File: src/rtl/pmem_arbiter.sv
// Round-robin arbiter sharing one physical memory port between icache and dcache.
// One transaction at a time; a RELEASE cycle follows each completion.
module pmem_arbiter #(
  parameter int LINE_W = 256
) (
  input  logic              clk,
  input  logic              rst,
  input  logic              i_pmem_read,
  input  logic [31:0]       i_pmem_address,
  output logic [LINE_W-1:0] i_pmem_rdata,
  output logic              i_pmem_resp,
  input  logic              d_pmem_read,
  input  logic              d_pmem_write,
  input  logic [31:0]       d_pmem_address,
  input  logic [LINE_W-1:0] d_pmem_wdata,
  output logic [LINE_W-1:0] d_pmem_rdata,
  output logic              d_pmem_resp,
  output logic              mem_read,
  output logic              mem_write,
  output logic [31:0]       mem_address,
  output logic [LINE_W-1:0] mem_wdata,
  input  logic [LINE_W-1:0] mem_rdata,
  input  logic              mem_resp
);

  typedef enum logic [1:0] {
    IDLE,
    GRANT_I,
    GRANT_D,
    RELEASE
  } state_e;

  state_e              state_q, state_d;
  logic                last_q, last_d;
  logic [31:0]         addr_q, addr_d;
  logic [LINE_W-1:0]   wdata_q, wdata_d;
  logic                op_q, op_d;

  logic                i_req;
  logic                d_req;
  logic                pick_d;
  logic [31:0]         sel_addr;
  logic                grant;

  assign i_req    = i_pmem_read;
  assign d_req    = d_pmem_read | d_pmem_write;
  // On contention the side that did not win last time goes first.
  assign pick_d   = d_req & (~i_req | ~last_q);
  assign sel_addr = pick_d ? d_pmem_address : i_pmem_address;

  always_comb begin
    state_d     = state_q;
    last_d      = last_q;
    addr_d      = addr_q;
    wdata_d     = wdata_q;
    op_d        = op_q;
    i_pmem_resp = 1'b0;
    d_pmem_resp = 1'b0;
    unique case (state_q)
      IDLE: begin
        if (i_req | d_req) begin
          state_d = pick_d ? GRANT_D : GRANT_I;
          last_d  = pick_d;
          addr_d  = {sel_addr[31:5], 5'b0};
          wdata_d = pick_d ? d_pmem_wdata : '0;
          op_d    = pick_d & d_pmem_write;
        end
      end
      GRANT_I: begin
        if (mem_resp) begin
          i_pmem_resp = 1'b1;
          state_d     = RELEASE;
        end
      end
      GRANT_D: begin
        if (mem_resp) begin
          d_pmem_resp = 1'b1;
          state_d     = RELEASE;
        end
      end
      RELEASE: state_d = IDLE;
      default: state_d = IDLE;
    endcase
  end

  always_ff @(posedge clk or posedge rst) begin
    if (rst) begin
      state_q <= IDLE;
      last_q  <= 1'b0;
      addr_q  <= '0;
      wdata_q <= '0;
      op_q    <= 1'b0;
    end else begin
      state_q <= state_d;
      last_q  <= last_d;
      addr_q  <= addr_d;
      wdata_q <= wdata_d;
      op_q    <= op_d;
    end
  end

  assign grant        = (state_q == GRANT_I) | (state_q == GRANT_D);
  assign mem_read     = grant & ~op_q;
  assign mem_write    = grant & op_q;
  assign mem_address  = addr_q;
  assign mem_wdata    = (state_q == GRANT_D) ? wdata_q : '0;
  assign i_pmem_rdata = mem_rdata;
  assign d_pmem_rdata = mem_rdata;

endmodule

File: config.mk
export PLATFORM = ihp-sg13g2
export DESIGN_NAME = pmem_arbiter
export DESIGN_NICKNAME = d
export VERILOG_FILES = /design/src/rtl/pmem_arbiter.sv
export SDC_FILE = /design/constraint.sdc
export NUM_CORES = 1
export LEC_CHECK = 0
export BUFFER_PORTS_ARGS = -buffer_cell sg13g2_buf_2
export CORE_AREA = 18 18 460 463
export CTS_CLUSTER_DIAMETER = 120
export DETAILED_ROUTE_END_ITERATION = 10
export DIE_AREA = 0 0 478 481
export PLACE_DENSITY = 0.43
export SETUP_SLACK_MARGIN = 0.2
export SYNTH_ARGS = -nofsm -noshare
export SYNTH_HDL_FRONTEND = slang
export SYNTH_SLANG_ARGS = --single-unit
File: constraint.sdc
create_clock -name clk -period 8.4 [get_ports clk]
set_input_delay 1.68 -clock clk [delete_from_list [all_inputs] [get_ports clk]]
set_output_delay 1.68 -clock clk [all_outputs]
set_load 0.03 [all_outputs]
==> impl_metrics.csv, run 1 <==
group,metric,value,unit
worst_hold_path,hp-class,"reg -> reg",
floorplan,io_pins,1386,
setup_path,r2r_start,"last_q",
timing,rsz0062_at_grt,"false",
setup_path,ff2ff_setup_slack,6.14,ns
place,dp_hpwl,116,mm
layout,final_common_cell,"buf_2",
floorplan,die_area,0.230,sq mm
routing,wl_metal3,67.5,mm
setup_path,endpoint_kind,"primary output",
setup_path,startpoint,"state_q[1]",
routing,firstDrtPassIters,6,
worst_hold_path,worstHoldStart,"mem_address[12]",
clock_network,clock-sinks,287,
routing,dr_wl_metal4,3.88,mm
routing,vias,12000,
clock_network,cts-resized-gates,0,
layout,final_cell_mix,"buf_2 (602), and2_1 (513), dfrbpq_1 (287), a21o_1 (257), buf_1 (175)",
layout,drive_above_1_share,33.4,%
place,gp_congestion,0.621,
clock_network,clockBufferDepth,3,
global_routing,grt_pass1_wl,166,mm
clock_network,root_buffer,"buf_16",
global_routing,antenna_found_initial,1,
timing,worst_pin_slew,0.520,ns
routing,via_per_inst,6.09,
setup_path,start_kind,"flop",
power_and_ir_drop,power_switching,1.95,mW
routing,wl_metal2,59.5,mm
routing,drc,0,
power_and_ir_drop,swShare,30.3,%
setup_path,crit_type,"reg -> out",
setup_path,cp.arrival,2.60,ns
floorplan,core-area,0.195,sq mm
timing,finalCriticalPeriod,4.28,ns
floorplan,rows,117,
global_routing,grt_max_degree,9,
clock_network,cts_setup_buffers,0,
power_and_ir_drop,pwr-share-seq,44.4,%
power_and_ir_drop,p_int,4.46,mW
synthesis,synthCells,1749,
synthesis,ys_types,24,
synthesis,synth_warnings,1,
timing,drv_fanout,0,
floorplan,start_util,14.8,%
timing,tns,0,ns
layout,antenna_cells,0,
synthesis,synth_seq_cells,287,
layout,fin_cells,1971,
floorplan,nWellTaps,0,
floorplan,die_width,478,um
global_routing,grt_pass1_vias,13600,
synthesis,syn_area,0.0288,sq mm
clock_network,cts_tree,"built",
timing,hold_viol,0,
place,place_inst,1918,
floorplan,die_h,481,um
global_routing,grt_remaining_overflow,0,
power_and_ir_drop,combinationalPowerShare,34.5,%
clock_network,cts_made_buffers,47,
setup_path,required,6.72,ns
global_routing,grtUsageTotal,7.24,%
routing,first_iter_violations,526,
place,io_buffers,602,
routing,wl_per_cell,68.2,um
layout,syn2layout_area_growth,12.0,%
timing,max_clock_freq,0.234,GHz
timing,report.final.slew_viol_count,0,
synthesis,ys_seq_area_share,48.8,%
outcome,outcome,"complete, no violations",
layout,nNetsFinal,2549,
clock_network,cts.clk_slew.worst_paths,0.02,ns
timing,clock_skew,0.00744,ns
power_and_ir_drop,ir_worst_vdd,2800,uV
synthesis,synth_area_per_cell,16.5,sq um
clock_network,h-tree-depth,3,
timing,finalCritPeriodShare,50.9,%
clock_network,clkLatencyLatePin,0.28,ns
clock_network,holdBufCountCts,0,
power_and_ir_drop,clkPwrFrac,21.1,%
power_and_ir_drop,p_per_area,199,mW/mm^2
routing,wirelength,134,mm
setup_path,crit_fanout,8,
job,cap_violations,0,
timing,relSlewSlack,79.2,%
timing,setup_viol,0,
power_and_ir_drop,leakage,10400,nW
routing,antenna_left,0,
## worst paths after layout
check / cells past startpoint / endpoint
worst max-delay path: 11 / mem_wdata[204]
min in group asynchronous: 3 / wdata_q[158]
max in group asynchronous: 8 / state_q[1]
worst min register to register: 1 / mem_address[12]
worst min-delay path: 1 / mem_address[12]
worst max register to register: 11 / wdata_q[131]
## cell families after synthesis
logic type | count (synthesis) | synth area share (%)
AO/OA/AOI/OAI | 264 | 11.6
flip-flops | 287 | 48.8
buffers and inverters | 615 | 19.6
multiplexers | 54 | 3.40
AND/OR/NAND/NOR | 528 | 16.6
other | 1 | 0.0252
## synthesized netlist by cell type
cell	instances	area, sq um
nand2b_1	2	18.1
buf_4	9	131
buf_16	22	998
and2_1	513	4650
o21ai_1	3	27.2
nor2_2	1	10.9
nand2_2	1	10.9
nand2_1	2	14.5
tielo	1	7.26
nor3_2	1	16.3
or2_2	1	10.9
nand3_1	1	9.07
a22oi_1	1	10.8
a21o_1	257	3260
buf_8	12	283
nor2b_1	2	18.1
or2_1	1	9.07
nor2_1	3	21.8
a21oi_1	3	27.2
dfrbpq_1	287	14100
buf_1	519	3770
buf_2	50	454
inv_1	3	16.3
mux2_1	54	980
## worst max-delay path: stages (launching register included)
cell and delay [ns]:
dfrbpq_1 0.25, nor2b_1 0.27, buf_1 0.28, buf_1 0.21, buf_1 0.19, buf_1 0.18, buf_1 0.20, buf_1 0.19
buf_1 0.15, buf_1 0.14, and2_1 0.13, buf_2 0.13
## stage by stage
stage	power [mW]	area (sq um)	utilization [%]	hold WS (ns)	worst slack [ns]
2_1_floorplan	4.64	28800	-	0.289	1.67
3_3_place_gp	5.12	29900	15.3	0.310	4.31
3_5_place_dp	5.11	29900	15.3	0.310	4.30
4_1_cts	6.48	32300	16.5	0.318	3.95
5_1_grt	6.73	32300	16.5	0.325	3.66
6_report	6.42	32300	16.5	0.313	4.12
## power groups by stage
stage / clock (mW) / combinational, mW / sequential (mW)
CTS: 1.37 / 2.26 / 2.86
floorplan: 0 / 1.78 / 2.87
global route: 1.42 / 2.42 / 2.90
detailed placement: 0 / 2.25 / 2.86
finish: 1.36 / 2.22 / 2.85
global placement: 0 / 2.25 / 2.87
## final cells by class
cell class | instances | area (sq um)
fillers | 14200 | 163000
flip-flops and latches | 287 | 14100
multi-input cells | 846 | 9100
repair buffers | 777 | 6730
clock buffers | 51 | 2310
tie cells | 5 | 36.3
clock inverters | 2 | 18.1
inverters | 3 | 16.3
## registers in the layout, summed over array words and instances (netlist names)
name,flops
op_q,1
state_q,2
last_q,1
mem_address,27
wdata_q,256
## routing by layer
metal / part of all wire (%) / track usage [%] / vias to the layer above
Metal1: - / - / 5724
Metal2: 44 / 14.1 / 5911
Metal3: 50 / 13.3 / 302
Metal4: 2.9 / 0.999 / 64
Metal5: 2.6 / 0.622 / -
No activity file was read; power rests on OpenSTA's default activity.
==> run 2: changes to the inputs <==
--- a/config.mk
+++ b/config.mk
@@ -6,11 +6,11 @@
 export NUM_CORES = 1
 export LEC_CHECK = 0
 export BUFFER_PORTS_ARGS = -buffer_cell sg13g2_buf_2
-export CORE_AREA = 18 18 460 463
+export CORE_AREA = 18 18 461 464
 export CTS_CLUSTER_DIAMETER = 120
 export DETAILED_ROUTE_END_ITERATION = 10
-export DIE_AREA = 0 0 478 481
-export PLACE_DENSITY = 0.43
+export DIE_AREA = 0 0 479 482
+export PLACE_DENSITY = 0.44
 export SETUP_SLACK_MARGIN = 0.2
 export SYNTH_ARGS = -nofsm -noshare
 export SYNTH_HDL_FRONTEND = slang
==> constraint.sdc (replaced) <==
create_clock -name clk -period 3.7 [get_ports clk]
set_input_delay 0.74 -clock clk [delete_from_list [all_inputs] [get_ports clk]]
set_output_delay 0.74 -clock clk [all_outputs]
set_load 0.03 [all_outputs]
==> run 2 against run 1 <==
Compared with the run above:
- wire length is 0.54% lower
- sequential share of layout area fell by 0.27 points
- clock skew up 0.0049 ns
- clock power grew 130%
- combinational power is 130% higher
- highest routed layer unchanged
- largest cell class unchanged
- total power is 130% higher
- die area is 0.42% higher
- worst setup slack worse by 3.3 ns
- non-clock buffer count rose by 16
==> impl_metrics.csv, run 2 (synthesis results as in run 1) <==
group,metric,value,unit
timing,drv_fanout,0,
power_and_ir_drop,ir_worst_vdd,7980,uV
timing,setup_slack,0.807,ns
place,dpl_worst_slack,0.823,ns
floorplan,die_area,0.231,sq mm
setup_path,endpoint_kind,"primary output",
power_and_ir_drop,swShare,30.3,%
routing,wirelength,134,mm
setup_path,crit_fanout,8,
layout,drive_above_1_share,34.0,%
layout,syn2layout_area_growth,12.7,%
worst_hold_path,hp-class,"reg -> reg",
floorplan,die_h,482,um
clock_network,clockBufferDepth,3,
clock_network,h-tree-depth,3,
clock_network,cts_setup_buffers,0,
timing,worst_pin_slew,0.857,ns
timing,max_clock_freq,0.346,GHz
layout,antenna_cells,0,
timing,finalCriticalPeriod,2.89,ns
power_and_ir_drop,power_switching,4.44,mW
timing,setup_viol,0,
job,cap_violations,0,
clock_network,cts_made_buffers,47,
power_and_ir_drop,clkPwrFrac,21.1,%
layout,top_register,"wdata_q",
power_and_ir_drop,leakage,10400,nW
setup_path,r2r_start,"last_q",
layout,final_common_cell,"buf_2",
floorplan,core-area,0.196,sq mm
routing,drc,0,
timing,clock_skew,0.0123,ns
layout,largest_reg_flops,256,
layout,final_cell_mix,"buf_2 (616), and2_1 (513), dfrbpq_1 (287), a21o_1 (257), buf_1 (174)",
global_routing,grt_pass1_vias,13700,
layout,nNetsFinal,2565,
timing,relSlewSlack,65.8,%
clock_network,root_buffer,"buf_16",
worst_hold_path,min_to,"op_q",
clock_network,holdBufCountCts,0,
setup_path,start_kind,"flop",
clock_network,cts-resized-gates,0,
power_and_ir_drop,p_per_area,451,mW/mm^2
timing,whs,0.311,ns
global_routing,grtUsageTotal,7.15,%
power_and_ir_drop,combinationalPowerShare,34.7,%
worst_hold_path,worstHoldStart,"op_q",
timing,hold_viol,0,
routing,via_per_inst,6.18,
outcome,outcome,"complete, no violations",
clock_network,clock-sinks,287,
floorplan,die_width,479,um
global_routing,antenna_found_initial,16,
setup_path,required,2.96,ns
floorplan,start_util,14.7,%
setup_path,cp.arrival,2.15,ns
power_and_ir_drop,p_int,10.2,mW
timing,finalCritPeriodShare,78.2,%
clock_network,cts_tree,"built",
setup_path,crit_type,"reg -> out",
routing,vias,12300,
routing,antenna_left,0,
worst_hold_path,hold_path_depth,2,
place,dp_hpwl,115,mm
timing,report.final.slew_viol_count,0,
routing,wl_per_cell,67.2,um
power_and_ir_drop,pwr-share-seq,44.2,%
setup_path,startpoint,"state_q[1]",
floorplan,nWellTaps,0,
place,gp_congestion,0.617,
clock_network,clkLatencyLatePin,0.29,ns
routing,firstDrtPassIters,4,
floorplan,io_pins,1386,
setup_path,reg2reg_depth,7,
global_routing,grt_pass1_wl,165,mm
clock_network,cts.clk_slew.worst_paths,0.03,ns
floorplan,rows,117,
routing,first_iter_violations,642,
global_routing,grt_remaining_overflow,0,
timing,rsz0062_at_grt,"false",
setup_path,r2r_end,"wdata_q[197]",
global_routing,grt_max_degree,9,
timing,tns,0,ns
setup_path,ff2ff_setup_slack,1.73,ns
place,io_buffers,602,
==> run 2: cell count changes in the layout (fill, tap and decap cells not counted), sizes merged <==
cell	before	now
buf	828	845
inv	5	6
==> run 2: how the worst max path moves through the flow <==
stage                                end  slack, ns  cells past startpoint
after floorplan                   last_q       0.30                      1
after global placement      wdata_q[200]       0.84                      8
after detailed placement    wdata_q[197]       0.82                      8
after CTS                 mem_wdata[194]       0.52                      8
after global routing      mem_wdata[194]       0.35                      8
final                     mem_wdata[187]       0.81                      8
==> run 2: metrics by stage <==
step           cell area (sq um)  total power, mW  instances  util [%]
6_report                   32500             14.7       1989      16.6
5_1_grt                    32500             15.4       1989      16.6
4_1_cts                    32500             14.8       1989      16.6
3_5_place_dp               30100             11.7       1934      15.4
3_3_place_gp               30100             11.7       1934      15.4
2_1_floorplan              28800             10.5       1753         -
==> run 2: layout make-up <==
| class | count | area, sq um |
|---|---|---|
| Clock inverter | 3 | 18.1 |
| Tie cell | 5 | 36.3 |
| Inverter | 3 | 18.1 |
| Sequential cell | 287 | 14100 |
| Fill cell | 14200 | 163000 |
| Timing Repair Buffer | 793 | 6900 |
| Multi-Input combinational cell | 846 | 9100 |
| Clock buffer | 52 | 2340 |
==> run 2: power groups by stage <==
stage | registers, mW | clock network (mW) | logic (mW)
floorplan | 6.47 | 0 | 4.03
finish | 6.48 | 3.10 | 5.08
detailed placement | 6.51 | 0 | 5.15
CTS | 6.50 | 3.12 | 5.17
global route | 6.59 | 3.25 | 5.53
global placement | 6.54 | 0 | 5.15
==> run 2: routing by layer <==
layer / vias to the layer above / routed length [um] / track usage (%)
Metal3: 377 / 67600 / 13.3
Metal2: 6082 / 58200 / 13.7
Metal1: 5757 / - / -
Metal4: 70 / 5630 / 1.32
Metal5: - / 2270 / 0.403
==> run 2: worst max-delay path: stages, from the launching register on <==
cell and delay (ns):
dfrbpq_1 0.25, nor2b_1 0.51, buf_4 0.28, buf_1 0.12, buf_1 0.15, buf_1 0.14
buf_1 0.15, and2_1 0.12, buf_2 0.14
==> run 3: changes to the inputs <==
--- a/config.mk
+++ b/config.mk
@@ -5,12 +5,13 @@
 export SDC_FILE = /design/constraint.sdc
 export NUM_CORES = 1
 export LEC_CHECK = 0
+export ABC_AREA = 1
 export BUFFER_PORTS_ARGS = -buffer_cell sg13g2_buf_2
-export CORE_AREA = 18 18 461 464
+export CORE_AREA = 18 18 458 461
 export CTS_CLUSTER_DIAMETER = 120
 export DETAILED_ROUTE_END_ITERATION = 10
-export DIE_AREA = 0 0 479 482
-export PLACE_DENSITY = 0.44
+export DIE_AREA = 0 0 476 479
+export PLACE_DENSITY = 0.45
 export SETUP_SLACK_MARGIN = 0.2
 export SYNTH_ARGS = -nofsm -noshare
 export SYNTH_HDL_FRONTEND = slang
==> constraint.sdc (replaced) <==
create_clock -name clk -period 3 [get_ports clk]
set_input_delay 0.6 -clock clk [delete_from_list [all_inputs] [get_ports clk]]
set_output_delay 0.6 -clock clk [all_outputs]
set_load 0.03 [all_outputs]
==> run 3 against run 2 <==
Compared with the run above:
- sequential cell count unchanged
- non-clock buffer count increased by 53
- sequential share of layout area decreased by 2.3 points
- largest cell class unchanged
==> impl_metrics.csv, run 3 <==
group,metric,value,unit
synthesis,ys_types,22,
clock_network,cts_tree,"built",
synthesis,synth-main-ff-cell,"dfrbpq_1",
power_and_ir_drop,leakage,10100,nW
synthesis,synth_most_common_cell,"buf_1",
global_routing,grt_pass1_wl,153,mm
routing,wl_per_cell,48.8,um
clock_network,cts.clk_slew.worst_paths,0.03,ns
global_routing,grt_max_degree,9,
layout,fin_cells,2393,
routing,antenna_left,0,
floorplan,start_util,16.1,%
setup_path,crit_type,"reg -> out",
synthesis,yosysTopAreaCell,"dfrbpq_1",
routing,wirelength,117,mm
setup_path,start_kind,"flop",
synthesis,synth_area_per_cell,14.5,sq um
global_routing,metal4_usage,0.597,%
routing,drc,0,
place,dpl_worst_slack,0.663,ns
routing,vias,13800,
setup_path,endpoint_kind,"primary output",
global_routing,grt_pass1_vias,15500,
layout,antenna_cells,0,
clock_network,clkLatencyLatePin,0.29,ns
global_routing,antenna_found_initial,25,
clock_network,cts_setup_buffers,0,
synthesis,synth_common_cells,"buf_1 (521), nand2_1 (377), dfrbpq_1 (287)",
layout,final_util,17.8,%
place,placed_cell_area,0.0319,sq mm
synthesis,synth_warnings,1,
routing,first_iter_violations,515,
global_routing,grt_remaining_overflow,0,
floorplan,nWellTaps,0,
layout,top_register,"wdata_q",
timing,report.final.slew_viol_count,0,
layout,final_cell_mix,"buf_2 (623), nand2_1 (377), dfrbpq_1 (287), nand3_1 (284), nor2b_1 (257)",
timing,worst_pin_slew,0.430,ns
layout,final_area,0.0343,sq mm
global_routing,metal3_usage,13.4,%
layout,nNetsFinal,2968,
place,io_buffers,602,
clock_network,h-tree-depth,3,
synthesis,ys_seq_area_share,45.4,%
setup_path,cp.arrival,1.78,ns
layout,syn2layout_area_growth,10.7,%
global_routing,grt_most_used_layer,"Metal3",
job,cap_violations,0,
timing,relSlewSlack,82.8,%
routing,firstDrtPassIters,6,
clock_network,cts-resized-gates,0,
global_routing,grtUsageTotal,6.42,%
timing,tns,0,ns
timing,setup_viol,0,
timing,finalCritPeriodShare,79.3,%
floorplan,die_h,479,um
power_and_ir_drop,power,17.5,mW
timing,clock_skew,0.0103,ns
setup_path,crit_fanout,7,
outcome,outcome,"complete, no violations",
floorplan,io_pins,1386,
layout,drive_above_1_share,37.1,%
timing,max_clock_freq,0.420,GHz
timing,hold_viol,0,
global_routing,grt_use_metal2,10.9,%
floorplan,core-area,0.193,sq mm
synthesis,synthCells,2130,
clock_network,holdBufCountCts,0,
clock_network,clockBufferDepth,3,
power_and_ir_drop,ir_worst_vdd,7010,uV
worst_hold_path,hp-class,"reg -> reg",
synthesis,synth.top_cell.area_share,45.4,%
layout,final_common_cell,"buf_2",
setup_path,required,2.40,ns
layout,largest_reg_flops,256,
timing,drv_fanout,0,
place,dp_hpwl,101,mm
place,gp_congestion,0.610,
synthesis,synth_seq_cells,287,
floorplan,rows,116,
floorplan,die_width,476,um
timing,finalCriticalPeriod,2.38,ns
clock_network,cts_made_buffers,48,
synthesis,syn_area,0.0310,sq mm
clock_network,clock-sinks,287,
floorplan,die_area,0.228,sq mm
timing,whs,0.288,ns
routing,via_per_inst,5.75,
place,place_inst,2336,
synthesis,synthTopCellsByArea,"dfrbpq_1 (45%), buf_1 (12%), nand2_1 (8.8%)",
timing,rsz0062_at_grt,"false",
power_and_ir_drop,p_per_area,511,mW/mm^2
timing,setup_slack,0.621,ns
clock_network,root_buffer,"buf_16",
## run 3: cell types whose count changed in the layout (fill, tap and decap cells not counted), sizes merged, moves of 52 or more
cell    delta
nand2b    +52
mux2      -54
a21o     -257
nor2b    +255
buf       +53
nand3    +283
nand2    +576
and2     -513
## run 3: final timing paths
| path | from | endpoint | slack, ns | cells after the start |
|---|---|---|---|---|
| max | state_q[1] | mem_wdata[33] | 0.62 | 7 |
| min | wdata_q[1] | wdata_q[1] | 0.29 | 2 |
| max reg2reg | state_q[1] | wdata_q[148] | 1.21 | 9 |
| min reg2reg | wdata_q[1] | wdata_q[1] | 0.29 | 2 |
| max in group asynchronous | rst | wdata_q[7] | 1.66 | 5 |
| min in group asynchronous | rst | wdata_q[234] | 0.59 | 2 |
## run 3: report_power, final
| group | internal (mW) | total, mW | switching [mW] |
|---|---|---|---|
| clock | 2.51 | 3.83 | 1.32 |
| sequential | 7.36 | 8.04 | 0.675 |
| combinational | 2.19 | 5.64 | 3.46 |
## run 3: logic make-up after synthesis
logic type | count (synthesis) | synth area share [%]
and+or+nand+nor | 1183 | 33.6
buffers and inverters | 653 | 20.8
DFF | 287 | 45.4
AOI/OAI and AO/OA | 5 | 0.164
xor gates and xnor gates | 1 | 0.0469
other | 1 | 0.0234
## run 3: cell type report
cell class,count,area (sq um)
fillers,14000,158000
tie cells,5,36.3
inverters,9,78.0
multi-input cells,1189,10500
clock inverters,5,38.1
clock buffers,52,2340
repair buffers,846,7270
flip-flops and latches,287,14100
## run 3: critical path, cell delays in order, from the launching register on
cell and delay (ns):
dfrbpq_1 0.24, nand2_1 0.27, buf_2 0.20, buf_1 0.15
buf_1 0.15, buf_1 0.15, nor2b_1 0.17, buf_2 0.17
## run 3: routing by layer
| layer | part of all wire (%) | vias up | routed length [um] |
|---|---|---|---|
| Metal1 | - | 6878 | - |
| Metal2 | 39 | 6506 | 45500 |
| Metal3 | 57 | 288 | 66000 |
| Metal4 | 2.1 | 90 | 2480 |
| Metal5 | 2.2 | - | 2620 |
